**src/rtl/uart_rx_fsm.sv**
```systemverilog
// UART receiver control FSM: start detection, oversample/bit counters, checker enables, frame accept.
// Optional error pulses (par_err_pulse, stp_err_pulse) are built when UART_RX_ERR_PULSE_EN is defined.
module uart_rx_fsm #(
  parameter int DATA_WIDTH     = 8,
  parameter int PRESCALE_WIDTH = 6
) (
  input  logic                      CLK,
  input  logic                      RST,
  input  logic                      RX_IN,
  input  logic                      PAR_EN,
  input  logic [PRESCALE_WIDTH-1:0] Prescale,
  input  logic                      start_glitch,
  input  logic                      parity_error,
  input  logic                      stop_error,
  output logic                      data_sample_enable,
  output logic                      start_checker_enable,
  output logic                      deserializer_enable,
  output logic                      parity_checker_enable,
  output logic                      stop_checker_enable,
  output logic [PRESCALE_WIDTH-1:0] edge_cnt,
  output logic [3:0]                bit_cnt,
  output logic                      data_valid
`ifdef UART_RX_ERR_PULSE_EN
  ,
  output logic                      par_err_pulse,
  output logic                      stp_err_pulse
`endif
);

  typedef enum logic [2:0] {IDLE, START, DATA, PARITY, STOP} state_t;

  localparam logic [3:0] LAST_DATA = 4'(DATA_WIDTH);

  state_t                    state, state_nxt;
  logic [PRESCALE_WIDTH-1:0] presc_q;
  logic                      par_en_q;
  logic [PRESCALE_WIDTH-1:0] check_pt;
  logic                      bit_end;
  logic                      at_cp;

  // Check point sits one cycle after the sampler registers its majority vote.
  assign check_pt = (presc_q >> 1) + PRESCALE_WIDTH'(2);
  assign bit_end  = (edge_cnt == presc_q - PRESCALE_WIDTH'(1));
  assign at_cp    = (edge_cnt == check_pt);

  always_ff @(posedge CLK or negedge RST) begin
    if (!RST) begin
      state    <= IDLE;
      edge_cnt <= '0;
      bit_cnt  <= '0;
      presc_q  <= '0;
      par_en_q <= 1'b0;
    end else begin
      state <= state_nxt;
      if (state == IDLE) begin
        edge_cnt <= '0;
        bit_cnt  <= '0;
        if (!RX_IN) begin
          presc_q  <= Prescale;
          par_en_q <= PAR_EN;
        end
      end else if (bit_end) begin
        edge_cnt <= '0;
        bit_cnt  <= (state_nxt == IDLE) ? 4'd0 : bit_cnt + 4'd1;
      end else begin
        edge_cnt <= edge_cnt + PRESCALE_WIDTH'(1);
      end
    end
  end

  always_comb begin
    state_nxt             = state;
    data_sample_enable    = 1'b0;
    start_checker_enable  = 1'b0;
    deserializer_enable   = 1'b0;
    parity_checker_enable = 1'b0;
    stop_checker_enable   = 1'b0;
    data_valid            = 1'b0;
`ifdef UART_RX_ERR_PULSE_EN
    par_err_pulse         = 1'b0;
    stp_err_pulse         = 1'b0;
`endif
    case (state)
      IDLE: begin
        if (!RX_IN) state_nxt = START;
      end
      START: begin
        data_sample_enable   = 1'b1;
        start_checker_enable = at_cp;
        if (bit_end) state_nxt = start_glitch ? IDLE : DATA;
      end
      DATA: begin
        data_sample_enable  = 1'b1;
        deserializer_enable = at_cp;
        if (bit_end && bit_cnt == LAST_DATA) state_nxt = par_en_q ? PARITY : STOP;
      end
      PARITY: begin
        data_sample_enable    = 1'b1;
        parity_checker_enable = at_cp;
        if (bit_end) begin
          state_nxt = parity_error ? IDLE : STOP;
`ifdef UART_RX_ERR_PULSE_EN
          par_err_pulse = parity_error;
`endif
        end
      end
      STOP: begin
        data_sample_enable  = 1'b1;
        stop_checker_enable = at_cp;
        if (bit_end) begin
          state_nxt  = IDLE;
          data_valid = !stop_error;
`ifdef UART_RX_ERR_PULSE_EN
          stp_err_pulse = stop_error;
`endif
        end
      end
      default: state_nxt = IDLE;
    endcase
  end

endmodule

```
**config.mk**
```make
export PLATFORM = ihp-sg13g2
export DESIGN_NAME = uart_rx_fsm
export DESIGN_NICKNAME = d
export VERILOG_FILES = /design/src/rtl/uart_rx_fsm.sv
export SDC_FILE = /design/constraint.sdc
export NUM_CORES = 1
export LEC_CHECK = 0
export BUFFER_PORTS_ARGS = -buffer_cell sg13g2_buf_2
export CORE_MARGIN = 24
export CORE_UTILIZATION = 45
export CTS_CLUSTER_DIAMETER = 50
export DETAILED_ROUTE_END_ITERATION = 16
export PLACE_DENSITY = 0.67
export SLEW_MARGIN = 20
export SYNTH_ARGS = -nofsm -noshare
export SYNTH_HDL_FRONTEND = slang
export SYNTH_SLANG_ARGS = --single-unit
```
**constraint.sdc**
```tcl
create_clock -name CLK -period 3.43 [get_ports CLK]
set_clock_uncertainty 0.1 [all_clocks]
set_input_delay 0 -clock CLK [delete_from_list [all_inputs] [get_ports CLK]]
set_output_delay 0 -clock CLK [all_outputs]
set_load 0.02 [all_outputs]
```
==> impl_metrics.py, run 1 <==
metrics = {
    "floorplan": {
        "dieHeight_microns": 122,
        "die_area_sq_um": 14800,
        "tap_cells": 0,
        "boundaryPins": 29,
        "placementRows": 18,
        "start_util_pct": 48.7,
        "die_x_microns": 122,
        "coreArea_sq_um": 5000,
    },
    "grt": {
        "grt_first_pass_wirelength_mm": 7.47,
        "grt_max_degree": 9,
        "grtUsageTotal_pct": 4.68,
        "grt-ovfl-total": 0,
        "grt_pass1_vias": 1212,
        "antenna_found_initial": 0,
    },
    "worst_setup_path": {
        "cp_data_required_time_ns": 3.40,
        "cp.arrival_ns": 1.65,
        "crit_path_end_kind": "flop",
        "start_kind": "flop",
        "crit_type": "flop to flop",
        "worstPathMaxFanout": 8,
    },
    "clock_tree": {
        "cts_root_buffer": "buf_4",
        "cts_inserted_buffers": 5,
        "htreeDepth": 2,
        "cts_setup_buffers": 0,
        "clk_latency_ns": 0.19,
        "cts_resized": 0,
        "cts.sinks": 20,
        "clk_path_buf_depth": 2,
        "cts_tree": "built",
        "clk_pin_slew_worst_paths_ns": 0.04,
        "holdBufCountCts": 9,
    },
    "sta": {
        "period_share_pct": 49.1,
        "timing.fmax_mhz": 594,
        "setup_viol": 0,
        "worst_pin_slew_ns": 0.530,
        "holdWs_ns": 0.0431,
        "rsz0062_at_grt": "no",
        "post-route-min-period_ns": 1.68,
        "max-slew-margin-rel_pct": 78.9,
        "fin_setup_tns_ns": 0,
        "maxSlewViolCount": 0,
        "hold_violations": 0,
        "drv_fanout": 0,
    },
    "route": {
        "routed_via_density": 6.03,
        "drtPass1Iterations": 4,
        "wl_per_cell_microns": 24.4,
        "drc": 0,
        "ant_nets": 0,
        "drt_iter0_markers": 84,
        "num_vias": 1152,
        "drt-total-wl_mm": 4.65,
    },
    "logic_synthesis": {
        "synthCells": 149,
        "ys.flop_type": "dfrbpq_1",
        "synth_area_sq_um": 2430,
        "postSynthAreaPerCell_sq_um": 16.3,
        "synthDistinctLibCells": 31,
        "yosys.area.top_type": "dfrbpq_1",
        "synth.net_count": 162,
        "ys_ff_latch": 20,
        "synthDominantCellAreaShare_pct": 40.3,
        "ys_seq_area_share_pct": 40.3,
        "synthTopCellsByArea": "dfrbpq_1, xnor2_1, mux2_1",
        "yosysWarningCount": 1,
    },
    "final_layout": {
        "nNetsFinal": 206,
        "area_growth_pct": 16.0,
        "finalNonFillerCells": 191,
        "drive_above_1_share_pct": 23.0,
        "antenna_cells": 0,
    },
    "power_and_ir_drop": {
        "p_per_area_nw_per_um2": 361,
        "total_power_uw": 1020,
        "p_leak_uw": 0.152,
        "ir_worst_vdd_v": 0.00316,
    },
    "place": {
        "portBuffers": 28,
        "globalplace.congestion": 0.500,
        "dp_hpwl_mm": 3.66,
        "dp.cells": 177,
    },
    "run": {
        "maxCapViolCount": 0,
    },
    "hold_path": {
        "hp-class": "input pin to flop",
    },
    "run_status": {
        "status": "complete, no violations",
    },
}
## power by group
group          switching [uW]  internal, uW  total (uW)
Clock                    50.3          53.5         104
Sequential               75.6           422         498
Combinational             218           199         416
Total                     343           674        1020
## cell type report
type | count | area [sq um]
Clock buffer | 5 | 72.6
Fill cell | 280 | 2170
Inverter | 7 | 38.1
Multi-Input combinational cell | 115 | 1280
Sequential cell | 20 | 980
Timing Repair Buffer | 44 | 452
## layer usage
layer / wire length, microns / track usage, % / vias up
Metal1: - / - / 613
Metal2: 2500 / 11.7 / 511
Metal3: 2070 / 7.51 / 26
Metal4: 64 / 0 / 2
Metal5: 13 / 0 / -
## per-stage QoR
step           instance area [sq um]  util, %  setup WS [ns]
6_report                        2820     56.5           1.75
5_1_grt                         2820     56.5           1.61
4_1_cts                         2820     56.5           1.74
3_5_place_dp                    2600     52.1           1.77
3_3_place_gp                    2600     52.1           1.85
2_1_floorplan                   2430        -           2.10
## Yosys cell counts, drive strengths merged, types with 3 or more instances
cell type	n
a21o	5
a21oi	7
and3	3
buf	7
dfrbpq	20
inv	7
mux2	8
nand2	10
nand2b	5
nand3	7
nand4	3
nor2	14
nor2b	6
nor3	6
nor4	3
o21ai	12
or2	4
xnor2	12
xor2	4
## final timing paths
| check | cells past startpoint | end | slack, ns | startpoint |
|---|---|---|---|---|
| max | 6 | edge_cnt[1] | 1.75 | presc_q[3] |
| min | 5 | state[2] | 0.04 | parity_error |
| max reg2reg | 6 | edge_cnt[1] | 1.75 | presc_q[3] |
| min reg2reg | 2 | bit_cnt[3] | 0.24 | bit_cnt[3] |
| max in group asynchronous | 3 | presc_q[4] | 2.65 | RST |
| min in group asynchronous | 2 | state[1] | 0.28 | RST |
## placed cells by master, fill, tap and decap left out, drive strengths merged, types with 2 or more instances in the layout
cell and instances:
nor4 3, dlygate4sd3 9, xnor2 12, a22oi 2, nand3 7, dfrbpq 20
nand2b 5, xor2 4, o21ai 12, a21oi 7, a221oi 2, nor2b 6
nor3 6, a21o 5, mux2 8, inv 7, and3 3, nand2 10
or2 4, nor2 14, buf 40, nand4 3
## registers in the layout, indices dropped and copies added, names as in the netlist
name / count
state: 3
presc_q: 6
par_en_q: 1
bit_cnt: 4
edge_cnt: 6
## critical path: stages (launching register included)
cell	delay [ns]
dfrbpq_1	0.27
xnor2_1	0.14
a21oi_1	0.12
nand3_1	0.10
a221oi_1	0.45
or2_1	0.31
nor2_2	0.07
## cell families (layout without fill, tap and decap cells)
group	Yosys count	after routing	share of synthesized area (%)
AND/OR/NAND/NOR	63	63	25.1
multiplexers	8	8	5.97
XOR/XNOR	16	16	9.55
buffers and inverters	14	56	7.08
flip-flops	20	20	40.3
AO/OA/AOI/OAI	28	28	12.0
No activity file was read; power rests on OpenSTA's default activity.
==> run 2, diff against run 1 <==
--- a/config.mk
+++ b/config.mk
@@ -10,7 +10,7 @@
 export CORE_UTILIZATION = 45
 export CTS_CLUSTER_DIAMETER = 50
 export DETAILED_ROUTE_END_ITERATION = 16
-export PLACE_DENSITY = 0.67
+export PLACE_DENSITY = 0.7
 export SLEW_MARGIN = 20
 export SYNTH_ARGS = -nofsm -noshare
 export SYNTH_HDL_FRONTEND = slang
==> constraint.sdc (replaced) <==
create_clock -name CLK -period 1.45 [get_ports CLK]
set_clock_uncertainty 0.1 [all_clocks]
set_input_delay 0 -clock CLK [delete_from_list [all_inputs] [get_ports CLK]]
set_output_delay 0 -clock CLK [all_outputs]
set_load 0.02 [all_outputs]
==> run 2 against run 1 <==
Compared with the run above:
- hold slack lost 0.0064 ns
- cell count grew 12%
- flip-flop and latch count is the same
- via count grew 7.4%
- clock power grew 140%
- combinational power grew to 2.7 times the previous value
- total power grew to 2.5 times the previous value
- largest power group unchanged
- highest routed layer is now Metal4
==> impl_metrics.py, run 2 (synthesis gave the netlist of run 1 again) <==
metrics = {
    "run_status": {
        "status": "complete, no violations",
    },
    "worst_setup_path": {
        "timing.rr.end": "state[2]",
        "cp.arrival_ns": 1.28,
        "start_kind": "flop",
        "ff2ff_path_depth": 7,
        "timing.rr.start": "presc_q[5]",
        "crit_path_max_incr_delay_ns": 0.22,
        "r2r_setup_slack_ns": 0.08,
        "crit_type": "flop to output pin",
        "critPathSlowestCell": "dfrbpq_1",
        "cp_data_required_time_ns": 1.35,
        "worstPathCellList": "buf_1 -> nand3_1 -> mux2_1 -> nand4_1 -> buf_4 -> nor3_1 -> buf_2",
        "worstPathMaxFanout": 4,
        "crit_path_end_kind": "output pin",
    },
    "final_layout": {
        "area_growth_pct": 24.7,
        "final_common_cell": "buf_2",
        "reg_top3": "edge_cnt x6, presc_q x6, bit_cnt x4",
        "nNetsFinal": 229,
        "drive_above_1_share_pct": 27.6,
        "layout_common_cells": "buf_2, buf_1, dfrbpq_1",
        "stdcell_area_sq_um": 3030,
        "finalNonFillerCells": 214,
        "final_core_util_pct": 60.7,
        "antenna_cells": 0,
    },
    "power_and_ir_drop": {
        "p_leak_uw": 0.142,
        "p_per_area_nw_per_um2": 843,
        "ir_worst_vdd_v": 0.00690,
    },
    "route": {
        "wl_per_cell_microns": 23.5,
        "num_vias": 1237,
        "routed_via_density": 5.78,
        "drc": 0,
        "ant_nets": 0,
        "drtPass1Iterations": 4,
        "drt-total-wl_mm": 5.03,
        "drt_iter0_markers": 138,
    },
    "grt": {
        "grt.metal2_usage_pct": 13.0,
        "grtUsageTotal_pct": 4.80,
        "grt_max_degree": 9,
        "grt-busiest-layer": "Metal2",
        "antenna_found_initial": 0,
        "grt_first_pass_wirelength_mm": 7.67,
        "grtUsagemetal3_pct": 6.97,
        "grt-ovfl-total": 0,
        "grt_pass1_vias": 1223,
        "grtUsagemetal4_pct": 0,
    },
    "sta": {
        "setup_viol": 0,
        "hold_violations": 0,
        "drv_fanout": 0,
        "max-slew-margin-rel_pct": 90.3,
        "holdWs_ns": 0.0367,
        "post-route-min-period_ns": 1.38,
        "worst_pin_slew_ns": 0.243,
        "maxSlewViolCount": 0,
        "timing.fmax_mhz": 726,
        "period_share_pct": 95.0,
        "fin_setup_tns_ns": 0,
    },
    "place": {
        "dp_hpwl_mm": 3.76,
        "globalplace.congestion": 0.464,
        "portBuffers": 28,
        "dp.cells": 185,
        "postPlaceCellArea_sq_um": 2660,
    },
    "clock_tree": {
        "clk_pin_slew_worst_paths_ns": 0.04,
        "cts_root_buffer": "buf_4",
        "htreeDepth": 2,
        "clk_path_buf_depth": 2,
        "cts_inserted_buffers": 5,
        "cts_tree": "built",
        "cts.sinks": 20,
        "clk_latency_ns": 0.19,
    },
    "floorplan": {
        "coreArea_sq_um": 5000,
        "tap_cells": 0,
        "start_util_pct": 48.7,
        "dieHeight_microns": 122,
        "die_x_microns": 122,
        "boundaryPins": 29,
        "die_area_sq_um": 14800,
        "placementRows": 18,
    },
    "hold_path": {
        "hp-class": "input pin to flop",
        "whs_path_depth": 5,
        "min-delay-start": "RX_IN",
        "worstHoldEndpoint": "presc_q[2]",
    },
    "run": {
        "maxCapViolCount": 0,
    },
}
run 2: timing repair:
item | in CTS | in global routing
gates resized for setup | 0 | 14
endpoints found under the hold margin | 11 | 0
pin swaps | 1 | 7
hold buffers | 8 | 0
setup endpoints to repair | 5 | 12
setup buffers | 3 | 13
run 2: worst max path at each step:
| stage | from | end | slack (ns) |
|---|---|---|---|
| 2_1_floorplan | edge_cnt[5] | state[2] | 0.12 |
| 3_3_place_gp | presc_q[5] | state[2] | 0.03 |
| 3_5_place_dp | presc_q[5] | state[2] | 0.03 |
| 4_1_cts | presc_q[1] | bit_cnt[1] | 0.03 |
| 5_1_grt | edge_cnt[2] | deserializer_enable | -0.04 |
| 6_report | presc_q[2] | deserializer_enable | 0.07 |
run 2: where the power goes:
group | internal (uW) | switching [uW]
logic | 565 | 575
clock network | 127 | 124
registers | 1020 | 152
total | 1710 | 851
run 2: metrics by stage:
| step | setup slack, ns | total power, uW |
|---|---|---|
| final | 0.0720 | 2560 |
| after global routing | -0.0424 | 2730 |
| after CTS | 0.0284 | 2430 |
| after detailed placement | 0.0301 | 2150 |
| after global placement | 0.0320 | 2110 |
| after floorplan | 0.121 | 2010 |
run 2: layout make-up:
class	instances	area (sq um)
clock buffer	5	72.6
multi-input combinational	115	1290
inverter	7	39.9
fill	265	1960
timing repair buffer	67	640
sequential	20	992
run 2: metal layers:
metal   wire length [microns]  vias to the layer above  share of wire, %
Metal1                      -                      661                 -
Metal2                   2790                      536                55
Metal3                   2030                       40                40
Metal4                    208                        0               4.1
Metal5                      0                        -                 0
run 2: worst max-delay path, delay by kind of cell (launching register included):
family,cells,cell delay (ns)
buffers and inverters,3,0.39
flip-flops,1,0.22
multiplexers,1,0.16
AND/OR/NAND/NOR,3,0.31
==> run 3, diff against run 2 <==
--- a/config.mk
+++ b/config.mk
@@ -7,10 +7,10 @@
 export LEC_CHECK = 0
 export BUFFER_PORTS_ARGS = -buffer_cell sg13g2_buf_2
 export CORE_MARGIN = 24
-export CORE_UTILIZATION = 45
+export CORE_UTILIZATION = 50
 export CTS_CLUSTER_DIAMETER = 50
 export DETAILED_ROUTE_END_ITERATION = 16
-export PLACE_DENSITY = 0.7
+export PLACE_DENSITY = 0.77
 export SLEW_MARGIN = 20
 export SYNTH_ARGS = -nofsm -noshare
 export SYNTH_HDL_FRONTEND = slang
==> run 3 against run 2 <==
Compared with the run above:
- sequential share of layout area up 0.32 points
- sequential power hardly changed
- cell count shrank 2.3%
- count of clock-buffer cells in the layout unchanged
- critical path type unchanged
- highest routed layer is now Metal5
==> impl_metrics.py, run 3 (synthesis gave the netlist of run 1 again) <==
metrics = {
    "worst_setup_path": {
        "crit_top_cell": "buf_2",
        "timing.rr.end": "state[2]",
        "critPathSlowestCell": "dfrbpq_2",
        "cp.arrival_ns": 1.31,
        "cp_data_required_time_ns": 1.35,
        "ff2ff_path_depth": 7,
        "crit_cells": 7,
        "crit_path_end_kind": "output pin",
        "path_buf_inv": 2,
        "worstPathCellList": "xnor2_1 -> mux2_1 -> a221oi_1 -> o21ai_1 -> buf_2 -> nor3_2 -> buf_2",
        "crit_type": "flop to output pin",
        "crit_family": "compound AO/OA/AOI/OAI gates",
        "r2r_setup_slack_ns": 0.07,
        "start_kind": "flop",
        "timing.rr.start": "presc_q[5]",
        "crit_path_max_incr_delay_ns": 0.20,
        "worstPathMaxFanout": 3,
    },
    "final_layout": {
        "area_growth_pct": 23.3,
        "final_common_cell": "buf_2",
        "reg_top3": "edge_cnt x6, presc_q x6, bit_cnt x4",
        "antenna_cells": 0,
        "num-fill-cells": 207,
        "nNetsFinal": 224,
        "drive_above_1_share_pct": 27.8,
        "layout_common_cells": "buf_2, buf_1, dfrbpq_1",
    },
    "sta": {
        "maxSlewViolCount": 0,
        "setup_viol": 0,
        "period_share_pct": 97.1,
        "post-route-min-period_ns": 1.41,
        "timing.fmax_mhz": 710,
        "hold_violations": 0,
        "max-slew-margin-rel_pct": 90.8,
        "rsz0062_at_grt": "yes",
        "worst_pin_slew_ns": 0.231,
        "layout_setup_ws_ns": 0.0422,
        "drv_fanout": 0,
    },
    "route": {
        "drtPass1Iterations": 4,
        "wl_per_cell_microns": 23.8,
        "routed_via_density": 6.06,
        "num_vias": 1266,
        "drt_iter0_markers": 102,
        "drt-total-wl_mm": 4.97,
        "drc": 0,
        "ant_nets": 0,
    },
    "power_and_ir_drop": {
        "p_sw_uw": 838,
        "p_int_uw": 1700,
        "p_per_area_nw_per_um2": 845,
        "clkPwrFrac_pct": 9.6,
        "combPwrFrac_pct": 44.0,
        "total_power_uw": 2540,
        "sequentialPowerShare_pct": 46.3,
        "p_sw_share_pct": 33.1,
        "ir_worst_vdd_v": 0.00598,
        "p_leak_uw": 0.114,
    },
    "place": {
        "place_ws_ns": -0.00631,
        "globalplace.congestion": 0.498,
        "dp_hpwl_mm": 3.77,
        "portBuffers": 28,
    },
    "floorplan": {
        "tap_cells": 0,
        "boundaryPins": 29,
        "placementRows": 17,
        "start_util_pct": 54.4,
        "die_x_microns": 118,
        "dieHeight_microns": 118,
        "coreArea_sq_um": 4470,
        "die_area_sq_um": 13900,
    },
    "grt": {
        "grt_max_degree": 9,
        "grt-ovfl-total": 0,
        "grtUsagemetal3_pct": 7.43,
        "grtUsagemetal4_pct": 0.168,
        "grt.metal2_usage_pct": 13.3,
        "grt_first_pass_wirelength_mm": 7.74,
        "grt_pass1_vias": 1199,
        "grtUsageTotal_pct": 5.04,
        "antenna_found_initial": 0,
        "grt-busiest-layer": "Metal2",
    },
    "clock_tree": {
        "clk_latency_ns": 0.18,
        "cts_inserted_buffers": 5,
        "cts.sinks": 20,
        "htreeDepth": 2,
        "clk_path_buf_depth": 2,
        "cts_tree": "built",
        "cts_root_buffer": "buf_4",
        "clk_pin_slew_worst_paths_ns": 0.04,
    },
    "hold_path": {
        "whs_path_depth": 4,
        "min-delay-start": "start_glitch",
        "hp-class": "input pin to flop",
        "worstHoldEndpoint": "state[1]",
    },
    "run": {
        "maxCapViolCount": 0,
    },
    "run_status": {
        "status": "complete, no violations",
    },
}
==> run 3: cell count changes in the layout (fill, tap and decap cells not counted) <==
| cell | delta |
|---|---|
| buf_8 | -1 |
| dfrbpq_2 | -1 |
| dfrbpq_1 | +1 |
| buf_2 | +1 |
| buf_1 | -7 |
| dlygate4sd3_1 | +2 |
==> run 3: tightest hold or removal path, stage by stage <==
cell,delay (ns)
buf_2,0.05
nor3_1,0.03
o21ai_1,0.15
o21ai_1,0.06
==> run 3: what timing repair did <==
item                                    in CTS  in global routing
pin swaps                                    1                  6
resized for setup                            0                 12
hold endpoints to repair                    11                  0
hold buffers                                10                  0
setup buffers                                2                  8
endpoints found under the setup margin       5                 17
==> run 3: worst max path at each step <==
stage,from,to
after CTS,presc_q[5],data_valid
after floorplan,edge_cnt[5],state[2]
after global placement,presc_q[5],state[2]
after detailed placement,presc_q[5],data_valid
final,presc_q[5],data_valid
after global routing,edge_cnt[5],data_valid
==> run 3: routing by layer <==
| metal | part of all wire (%) | up-vias | wire length, microns |
|---|---|---|---|
| Metal1 | - | 652 | - |
| Metal2 | 53 | 555 | 2620 |
| Metal3 | 41 | 57 | 2040 |
| Metal4 | 5.9 | 2 | 293 |
| Metal5 | 0.22 | - | 11 |
==> run 3: power groups by stage <==
| stage | combinational (uW) | clock [uW] | sequential [uW] |
|---|---|---|---|
| 2_1_floorplan | 853 | 0 | 1160 |
| 3_3_place_gp | 952 | 0 | 1160 |
| 3_5_place_dp | 982 | 0 | 1170 |
| 4_1_cts | 1050 | 244 | 1160 |
| 5_1_grt | 1240 | 268 | 1200 |
| 6_report | 1120 | 245 | 1180 |
==> run 3: final cells by class <==
| class | count | area [sq um] | share of cell area, % |
|---|---|---|---|
| Inverter | 7 | 39.9 | 1.33 |
| Sequential cell | 20 | 991 | 33.0 |
| Clock buffer | 5 | 72.6 | 2.42 |
| Timing Repair Buffer | 62 | 608 | 20.3 |
| Multi-Input combinational cell | 115 | 1290 | 43.0 |
==> run 3: stage by stage <==
step	std cells	instance area, sq um	util (%)	hold WS [ns]	setup TNS, ns
after floorplan	149	2430	-	-0.0397	0
after global placement	185	2660	59.6	0.0652	0
after detailed placement	185	2660	59.6	0.0759	-0.00631
after CTS	202	2920	65.3	0.0293	-0.0484
after global routing	209	3000	67.1	0.0452	-0.151
final	209	3000	67.1	0.0380	0
